$ cat src/rtl/param_seq_alu.sv
// Sequential ALU: single-cycle add/sub/shift/inc/dec, iterative shift-add multiply
// and restoring divide, all behind an IDLE -> EXEC -> DONE handshake.
module param_seq_alu #(
  parameter int WIDTH = 16,
  parameter int SHW   = $clog2(WIDTH)
) (
  input  logic               clk,
  input  logic               rst_n,
  input  logic               start,
  input  logic [3:0]         op,
  input  logic [WIDTH-1:0]   a,
  input  logic [WIDTH-1:0]   b,
  input  logic [SHW-1:0]     shamt,
  input  logic               cin,
  output logic               busy,
  output logic               done,
  output logic [2*WIDTH-1:0] result,
  output logic [WIDTH-1:0]   remainder,
  output logic               carry_out,
  output logic               overflow,
  output logic               div_by_zero,
  output logic               illegal_op
);
  localparam logic [3:0] OP_ADD = 4'd0, OP_SUB = 4'd1, OP_MUL = 4'd2, OP_DIV = 4'd3,
                         OP_LSL = 4'd4, OP_LSR = 4'd5, OP_ASR = 4'd6, OP_ASL = 4'd7,
                         OP_INC = 4'd8, OP_DEC = 4'd9;
  localparam int CW = $clog2(WIDTH);
  localparam logic [WIDTH-1:0] SMAX = {1'b0, {(WIDTH-1){1'b1}}};
  localparam logic [WIDTH-1:0] SMIN = {1'b1, {(WIDTH-1){1'b0}}};

  typedef enum logic [1:0] {IDLE, EXEC, DONE} state_t;

  state_t             state;
  logic [3:0]         op_r;
  logic [WIDTH-1:0]   a_r, b_r;
  logic [SHW-1:0]     shamt_r;
  logic               cin_r;
  logic [2*WIDTH-1:0] acc;
  logic [CW-1:0]      cnt;

  logic [WIDTH:0]     add_s, sub_s, mul_sum, div_sh, div_diff;
  logic               div_ge, iterative;
  logic [WIDTH-1:0]   s_res, s_rem;
  logic               s_co, s_ov, s_dz, s_ill;
  logic [2*WIDTH-1:0] mul_next, div_next, step_next;

  always_comb begin
    add_s = {1'b0, a_r} + {1'b0, b_r} + (WIDTH+1)'(cin_r);
    sub_s = {1'b0, a_r} + {1'b0, ~b_r} + (WIDTH+1)'(1);
    s_res = '0;
    s_rem = '0;
    s_co = 1'b0;
    s_ov = 1'b0;
    s_dz = 1'b0;
    s_ill = 1'b0;
    iterative = 1'b0;
    case (op_r)
      OP_ADD: begin
        s_res = add_s[WIDTH-1:0];
        s_co  = add_s[WIDTH];
        s_ov  = (a_r[WIDTH-1] == b_r[WIDTH-1]) && (add_s[WIDTH-1] != a_r[WIDTH-1]);
      end
      OP_SUB: begin
        s_res = sub_s[WIDTH-1:0];
        s_co  = sub_s[WIDTH];
        s_ov  = (a_r[WIDTH-1] != b_r[WIDTH-1]) && (sub_s[WIDTH-1] != a_r[WIDTH-1]);
      end
      OP_MUL: iterative = 1'b1;
      OP_DIV: begin
        if (b_r == '0) begin
          s_res = '1;
          s_rem = a_r;
          s_dz  = 1'b1;
        end else begin
          iterative = 1'b1;
        end
      end
      OP_LSL, OP_ASL: s_res = a_r << shamt_r;
      OP_LSR: s_res = a_r >> shamt_r;
      OP_ASR: s_res = $signed(a_r) >>> shamt_r;
      OP_INC: begin
        s_res = a_r + WIDTH'(1);
        s_co  = &a_r;
        s_ov  = (a_r == SMAX);
      end
      OP_DEC: begin
        s_res = a_r - WIDTH'(1);
        s_co  = (a_r == '0);
        s_ov  = (a_r == SMIN);
      end
      default: s_ill = 1'b1;
    endcase

    // MUL: acc = {partial product, remaining multiplier bits}, shifted right each step.
    mul_sum  = {1'b0, acc[2*WIDTH-1:WIDTH]} + (acc[0] ? {1'b0, a_r} : '0);
    mul_next = {mul_sum, acc[WIDTH-1:1]};
    // DIV: acc = {partial remainder, dividend/quotient}, shifted left each step.
    div_sh   = {acc[2*WIDTH-1:WIDTH], acc[WIDTH-1]};
    div_ge   = (div_sh >= {1'b0, b_r});
    div_diff = div_sh - {1'b0, b_r};
    div_next = div_ge ? {div_diff[WIDTH-1:0], acc[WIDTH-2:0], 1'b1}
                      : {div_sh[WIDTH-1:0], acc[WIDTH-2:0], 1'b0};
    step_next = (op_r == OP_MUL) ? mul_next : div_next;
  end

  always_ff @(posedge clk or negedge rst_n) begin
    if (!rst_n) begin
      state <= IDLE;
      op_r <= '0;
      a_r <= '0;
      b_r <= '0;
      shamt_r <= '0;
      cin_r <= 1'b0;
      acc <= '0;
      cnt <= '0;
      busy <= 1'b0;
      done <= 1'b0;
      result <= '0;
      remainder <= '0;
      carry_out <= 1'b0;
      overflow <= 1'b0;
      div_by_zero <= 1'b0;
      illegal_op <= 1'b0;
    end else begin
      case (state)
        IDLE: begin
          done <= 1'b0;
          if (start) begin
            op_r <= op;
            a_r <= a;
            b_r <= b;
            shamt_r <= shamt;
            cin_r <= cin;
            acc <= {{WIDTH{1'b0}}, (op == OP_DIV) ? a : b};
            cnt <= CW'(WIDTH-1);
            busy <= 1'b1;
            state <= EXEC;
          end
        end
        EXEC: begin
          if (iterative) begin
            acc <= step_next;
            cnt <= cnt - CW'(1);
            if (cnt == '0) begin
              state <= DONE;
              done <= 1'b1;
              result <= (op_r == OP_MUL) ? step_next
                                         : {{WIDTH{1'b0}}, step_next[WIDTH-1:0]};
              remainder <= (op_r == OP_DIV) ? step_next[2*WIDTH-1:WIDTH] : '0;
              carry_out <= 1'b0;
              overflow <= 1'b0;
              div_by_zero <= 1'b0;
              illegal_op <= 1'b0;
            end
          end else begin
            state <= DONE;
            done <= 1'b1;
            result <= {{WIDTH{1'b0}}, s_res};
            remainder <= s_rem;
            carry_out <= s_co;
            overflow <= s_ov;
            div_by_zero <= s_dz;
            illegal_op <= s_ill;
          end
        end
        DONE: begin
          done <= 1'b0;
          busy <= 1'b0;
          state <= IDLE;
        end
        default: state <= IDLE;
      endcase
    end
  end
endmodule

$ cat config.mk
export PLATFORM = asap7
export DESIGN_NAME = param_seq_alu
export DESIGN_NICKNAME = d
export VERILOG_FILES = /design/src/rtl/param_seq_alu.sv
export SDC_FILE = /design/constraint.sdc
export NUM_CORES = 1
export LEC_CHECK = 0
export ABC_AREA = 1
export BUFFER_PORTS_ARGS = -buffer_cell BUFx4_ASAP7_75t_R
export CORE_MARGIN = 1
export CORE_UTILIZATION = 33
export CORNER = BC
export DETAILED_ROUTE_END_ITERATION = 16
export PLACE_DENSITY = 0.52
export SETUP_SLACK_MARGIN = 20.0
export SLEW_MARGIN = 20
export SYNTH_ARGS = -nofsm -noshare
export SYNTH_HDL_FRONTEND = slang
export SYNTH_SLANG_ARGS = --single-unit
$ cat constraint.sdc
# times in ps, capacitances in fF
create_clock -name clk -period 320 [get_ports clk]
set_input_delay 32 -clock clk [delete_from_list [all_inputs] [get_ports clk]]
set_output_delay 32 -clock clk [all_outputs]
set_load 1 [all_outputs]
==> results of run 1 <==
## metal layers
layer	up-vias	share of wire	global-route usage
M1	6835	-	-
M2	10568	0.42	0.2701
M3	1107	0.48	0.2112
M4	103	0.085	0.02156
M5	0	0.019	0.01922
M6	0	0	0
M7	-	0	0
## logic make-up (layout without fill, tap and decap cells)
kind of cell	Yosys count	after routing	share of synthesized area
AO/OA/AOI/OAI	632	632	0.3068
XOR/XNOR	73	73	0.05344
adder cells (fa/ha/maj)	8	8	0.006384
buffers and inverters	365	593	0.09701
flip-flops	133	133	0.2276
other	1	133	0.0001974
AND/OR/NAND/NOR	735	735	0.3085
## cell type report
class	instances	area [um2]
Clock buffer	20	5.949
Inverter	266	12.28
Sequential cell	133	50.42
Timing Repair Buffer	295	26.91
Clock inverter	12	1.531
Multi-Input combinational cell	1448	149.9
Fill cell	3607	403.7
Tie cell	133	5.817
Tap cell	238	6.940
## worst max-delay path: stages (launching register included)
cell         delay [ps]
DFFASRHQNx1          59
BUFx3                22
XNOR2x2              22
NAND2x1              11
INVx2                16
NAND2x1               9
NAND2x1              10
AOI21x1               9
OAI21x1              17
NOR2x2               27
AO21x1               26
NOR2x1               13
OAI21x1              10
NAND2x1              10
## flip-flops by register name, summed over array words and instances, names as in the netlist, 2 cells and up
| name | count |
|---|---|
| a_r | 16 |
| acc | 32 |
| b_r | 16 |
| cnt | 4 |
| op_r | 4 |
| remainder | 16 |
| result | 32 |
| shamt_r | 4 |
| state | 2 |
## through the flow
step                  util  hold WS [ps]  total power [mW]
floorplan                -         15.10             6.579
finish              0.3915         3.607             8.632
global placement    0.3640         37.93             7.493
CTS                 0.3840        0.1267             8.461
detailed placement  0.3640         38.13             7.503
global route        0.3915        0.1118             8.934
## repair_timing
action	4_1_cts	5_1_grt
hold endpoints to repair	81	7
hold buffers	74	7
setup endpoints to repair	8	38
pin swaps	1	11
setup buffers	4	43
resized for setup	0	13
## how the worst min path moves through the flow
stage                        start                      to  slack [ps]  cells past startpoint
6_report                       cin       cin_r$_DFFE_PN0P_           4                      4
5_1_grt                       a[5]      a_r[5]$_DFFE_PN0P_         0.1                      4
4_1_cts                   shamt[3]  shamt_r[3]$_DFFE_PN0P_         0.1                      4
3_5_place_dp   acc[11]$_DFFE_PN0P_     acc[11]$_DFFE_PN0P_          38                      1
3_3_place_gp   acc[11]$_DFFE_PN0P_     acc[11]$_DFFE_PN0P_          38                      1
2_1_floorplan                rst_n      a_r[0]$_DFFE_PN0P_          15                      0
## cells in the final DEF (no fill, tap or decap), drive strengths merged, types with 41 or more instances in the layout
master | netlist | final
AND2 | 106 | 106
AND3 | 41 | 41
AO21 | 227 | 227
AOI21 | 139 | 139
BUF | 99 | 315
DFFASRHQN | 133 | 133
INV | 266 | 276
NAND2 | 229 | 229
NOR2 | 298 | 298
OA21 | 52 | 52
OAI21 | 157 | 157
TIEHI | 1 | 133
XOR2 | 48 | 48
## report_power, final
| group | total, mW | switching (mW) | internal, mW |
|---|---|---|---|
| registers | 1.17 | 0.262 | 0.908 |
| clock network | 0.914 | 0.348 | 0.566 |
| logic | 6.55 | 3.92 | 2.63 |
==> metrics, run 1 <==
CTS clk-pin slew, worst paths=11 ps; Routed M4 length=between 500 and 600 um; Synth async-reset ratio=1.000; most common cell in the netlist=NOR2x1; Hold Crit Class=primary input to flop; Via Count=18.61k; grt ovf=0; worst slack, placed=24.35 ps; worst setup path category=flop to flop; Die Area=roughly 780 um2; CTS sink count=about 130; starting density of the core=0.3339; Total GRT Usage=0.1072; Fin. Hold Viols=0; RSZ-0062 raised after global routing=true; Std-Cell Rows=95; Cells after DPL=around 2.4k; Routed WL=approximately 7 mm; synth cell count leaders=NOR2x1, INVx1, AO21x1; Max Cap Viol=0; CTS Buf Count=17; GPL Wtd Cong=0.6213; core area=~660 um2; Synth area leaders=DFFASRHQNx1, NOR2x1, AO21x1; TritonRoute pass-1 iters=5; r2r setup slk=about 21 ps; final setup margin=20.95 ps; CP endpoint kind=flop; Synth area leader=DFFASRHQNx1; Final Skew=20.96 ps; wl on M2=between 2 and 3 mm; syn avg cell area=~0.11 um2; Setup Total Neg Slack=0 ps; Unique masters post-synth=47; Least-Margin Pin Slew=138.0 ps; Setup crit start kind=flop; CTS tree=built; Layout Nets=2343; antenna cells=0; Mapped Area=about 220 um2; leakage power=~160 nW; PD cells=33230 nW/um2; Seq/Total Area, Yosys=0.2276; final worst path period share=0.9345; vias in the first global route=between 15k and 20k; Iter 0 DRT Violations=316; Reg2Reg Depth=13; fin crit period=299.0 ps; synth warn=1; CP max FO=13; final setup fails=0; Final Non-Filler Cells=2545; boundary pin count=98; post-route ant nets=0; CP Capture Point=remainder[12]$_DFFE_PN0P_; relative slew slack=0.5687; worst flop-to-flop path endpoint=remainder[12]$_DFFE_PN0P_; area of placed instances=about 240 um2; layout cell share with drive strength beyond 1=0.2765; Post-synth top flop=DFFASRHQNx1; Fmax achieved=~3300 MHz; Die Ht=around 28 um; H-tree depth=4; final instance area=around 260 um2; status=finished clean; Slew Viols, Final=0; CP arrival=341 ps; crit path from=b_r[3]$_DFFE_PN0P_; Synth top area share=0.2276; first-pass GRT wire length=9.919 mm; Worst-Skew Late Latency=approximately 74 ps; routed vias/inst=7.314; Root Driver=BUFx8; Critical Path RT=362 ps; M3 wire length=3.293 mm; PortBufs=97; Die X-Extent=roughly 28 um; DR DRC count=0; largest net degree at the start of global routing=53; Longest Clk Path Bufs=2; Synth Instances=1947; DP HPWL=between 5 and 6 mm; #FFs+latches synth=between 100 and 150; r2r startpoint=b_r[3]$_DFFE_PN0P_; Peak VDD IR=9039 uV; Syn-to-layout area delta=17.24%; DR WL/cell=2.708 um
(Power assumes the default switching activity.)
==> run 2: changes to the inputs <==
- ABC_AREA: 1 -> unset
==> metrics, run 2 <==
Least-Margin Pin Slew=115.8 ps (-22.19 ps); PD cells=32500 nW/um2 (-2.2%); CP arrival=374 ps (+33 ps); Fin. Hold Viols=0 (unchanged); syn avg cell area=0.1211 um2 (+6.5%); violated checks=negative setup slack; leakage power=159.7 nW (+1.4%); Seq/Total Area, Yosys=0.2488 (+0.02121); boundary pin count=98 (unchanged); combinational power share=0.753 (-0.006); Root Driver=BUFx8; r2r setup slk=-10 ps (-31 ps); fin crit period=330.4 ps (+31.37 ps); Max Cap Viol=0 (unchanged); worst setup path category=flop to flop; DP HPWL=5.075 mm (-9.5%); CTS clk-pin slew, worst paths=11 ps (about the same); Synth Instances=1673 (-14%); CP max FO=4 (-9); Std-Cell Rows=91 (-4.2%); Synth top area share=0.2488 (+0.02121); Cells after DPL=2089 (-12%); cell mode on critical path=MAJx2; Hold Crit Class=primary input to asynchronous set/reset pin; layout cell share with drive strength beyond 1=0.4492 (+0.1727); status=finished with violations; Layout Nets=2104 (-10%); Synth area leader=DFFASRHQNx1; Routed WL=6.581 mm (-4.5%); Die Area=717.2 um2 (-7.9%); synth cell count leaders=AO21x1, INVx1, DFFASRHQNx1; Mapped Area=202.6 um2 (-8.5%); Longest Clk Path Bufs=2 (unchanged); r2r startpoint=b_r[0]$_DFFE_PN0P_; Fmax achieved=3026 MHz (-9.5%); starting density of the core=0.3335 (-0.0004133); Critical Path RT=364 ps (+2 ps); Synth async-reset ratio=1.000 (unchanged); GPL Wtd Cong=0.6134 (-1.3%); Peak VDD IR=7937 uV (-12%); Iter 0 DRT Violations=534 (+69%); RSZ-0062 raised after global routing=true; Slew Viols, Final=0 (unchanged); antenna cells=0 (unchanged); Internal=4.417 mW (+7.6%); DR DRC count=0 (unchanged); critical path's top delay family=adder cells; CTS tree=built; first-pass GRT wire length=9.407 mm (-5.2%); most common cell in the netlist=AO21x1; final setup margin=-10.42 ps (-31.37 ps); TritonRoute pass-1 iters=4 (-1); most frequent cells in the layout=AO21x1, BUFx3, INVx1; post-route ant nets=0 (unchanged); grt ovf=0 (unchanged); #FFs+latches synth=133 (unchanged); Unique masters post-synth=49 (+4.3%); Reg2Reg Depth=14 (+1); Die X-Extent=26.78 um (-4.0%); vias in the first global route=15.23k (-3.2%); Synth area leaders=DFFASRHQNx1, AO21x1, XNOR2x2; final setup fails=7 (+7); most common cell after layout, fill and taps aside=AO21x1; core area=607.7 um2 (-8.4%); Die Ht=26.78 um (-4.0%); PortBufs=97 (unchanged); DR WL/cell=2.925 um (+8.0%); Syn-to-layout area delta=21.15%; Worst-Skew Late Latency=68 ps (-7 ps); final worst path period share=1.033 (+0.09804); CP Buf/Inv Count=3 (+1); routed vias/inst=7.927 (+8.4%); CP peak stage delay=45 ps (-14 ps); synth warn=1 (unchanged); P_sw=3.562 mW (-21%); H-tree depth=4 (unchanged); CP endpoint kind=flop; Final Non-Filler Cells=2250 (-12%); Total GRT Usage=0.1095 (+0.002267); CTS sink count=133 (unchanged); Final Skew=12.19 ps (-8.777 ps); CTS Buf Count=17 (unchanged); crit-path cells=INVx2 -> FAx1 -> INVx1 -> FAx1 -> MAJx2 -> MAJx2 -> MAJx2 -> MAJx2 -> OA21x2 -> OA222x2 -> OA211x2 -> OR3x1 -> AO32x1 -> INVx1; largest net degree at the start of global routing=87 (+64%); # fillers=3146 (-13%); Post-synth top flop=DFFASRHQNx1; largest registers=acc (32), result (32); sw frac=0.4464 (-0.07798); Via Count=17.84k (-4.2%); Flop pwr share=0.135 (about the same); clock share of power=0.111 (+0.005); Setup crit start kind=flop; worst flop-to-flop path endpoint=carry_out$_DFFE_PN0P_; CP max-delay cell=DFFASRHQNx1; relative slew slack=0.6380 (+0.06934); Final Power=7.979 mW (-7.6%)
## run 2: cell types whose count changed in the layout (fill, tap and decap cells not counted), moves of 22 or more
| cell | previous run | this run |
|---|---|---|
| OR3x1 | 5 | 65 |
| OA21x2 | 52 | 82 |
| OA211x2 | 9 | 52 |
| XNOR2x2 | 16 | 104 |
| BUFx3 | 101 | 165 |
| OAI21x1 | 157 | 33 |
| MAJx2 | 3 | 47 |
| XOR2x2 | 48 | 19 |
| NAND2x1 | 214 | 82 |
| OR2x2 | 11 | 51 |
| OR4x1 | 2 | 24 |
| INVx1 | 239 | 158 |
| NOR2x1 | 287 | 93 |
| AOI21x1 | 139 | 34 |
## run 2: layout make-up
type | instances | area, um2 | area share
multi-input combinational | 1233 | 134.9 | 0.5496
sequential | 133 | 50.42 | 0.2054
timing repair buffer | 372 | 34.57 | 0.1408
inverter | 165 | 7.392 | 0.03011
tie | 133 | 5.817 | 0.02370
clock buffer | 20 | 5.730 | 0.02334
tap | 182 | 5.307 | 0.02162
clock inverter | 12 | 1.341 | 0.005464
## run 2: how the worst max path moves through the flow
stage,slack [ps],end,cells after the start,from
floorplan,-24,acc[27]$_DFFE_PN0P_,16,acc[0]$_DFFE_PN0P_
global placement,-1,carry_out$_DFFE_PN0P_,14,a_r[0]$_DFFE_PN0P_
detailed placement,-3,carry_out$_DFFE_PN0P_,14,b_r[0]$_DFFE_PN0P_
CTS,-11,carry_out$_DFFE_PN0P_,14,b_r[0]$_DFFE_PN0P_
global route,-17,carry_out$_DFFE_PN0P_,14,b_r[0]$_DFFE_PN0P_
finish,-10,carry_out$_DFFE_PN0P_,14,b_r[0]$_DFFE_PN0P_
## run 2: worst min-delay path: cells and delay by family
family | cells | cell delay, ps
buf+inv | 3 | 58
## run 2: power by group through the flow
stage | Clock (mW) | Combinational, mW | Sequential (mW)
2_1_floorplan | 0 | 4.82 | 1.00
3_3_place_gp | 0 | 5.72 | 1.10
3_5_place_dp | 0 | 5.73 | 1.11
4_1_cts | 0.902 | 5.88 | 1.08
5_1_grt | 0.928 | 6.19 | 1.09
6_report | 0.889 | 6.01 | 1.08
## run 2: kinds of logic (layout without fill, tap and decap cells)
| family | Yosys count | after routing | share of synthesized area |
|---|---|---|---|
| AO/OA/AOI/OAI | 542 | 543 | 0.2951 |
| flip-flops | 133 | 133 | 0.2488 |
| XOR/XNOR | 130 | 130 | 0.1034 |
| adder cells (fa/ha/maj) | 52 | 52 | 0.03547 |
| AND/OR/NAND/NOR | 508 | 508 | 0.2268 |
| buffers and inverters | 307 | 569 | 0.09022 |
| other | 1 | 133 | 0.0002158 |
## run 2: metrics by stage
step	utilization	area (um2)	setup TNS, ps	hold WS, ps	setup WS (ps)
finish	0.4040	245.5	-34.78	2.304	-10.42
floorplan	-	209.6	-154.2	15.10	-24.22
global route	0.4040	245.5	-83.36	1.004	-16.78
detailed placement	0.3734	226.9	-3.806	38.61	-3.090
global placement	0.3734	226.9	-1.195	38.83	-1.195
CTS	0.3994	242.7	-34.58	0.08275	-11.11
## run 2: what timing repair did
action                                  CTS  global route
endpoints found under the hold margin    65            29
resized for setup                        12            13
hold buffers                             81             1
setup buffers                            24            21
endpoints found under the setup margin   49            63
pin swaps                                23            19
cloned                                    1             0
## run 2: routing by layer
layer,GRT usage,routed length [um]
M7,0,0
M3,0.2159,3184
M2,0.2664,2640
M6,0,1
M5,0.02207,137
M4,0.02916,617
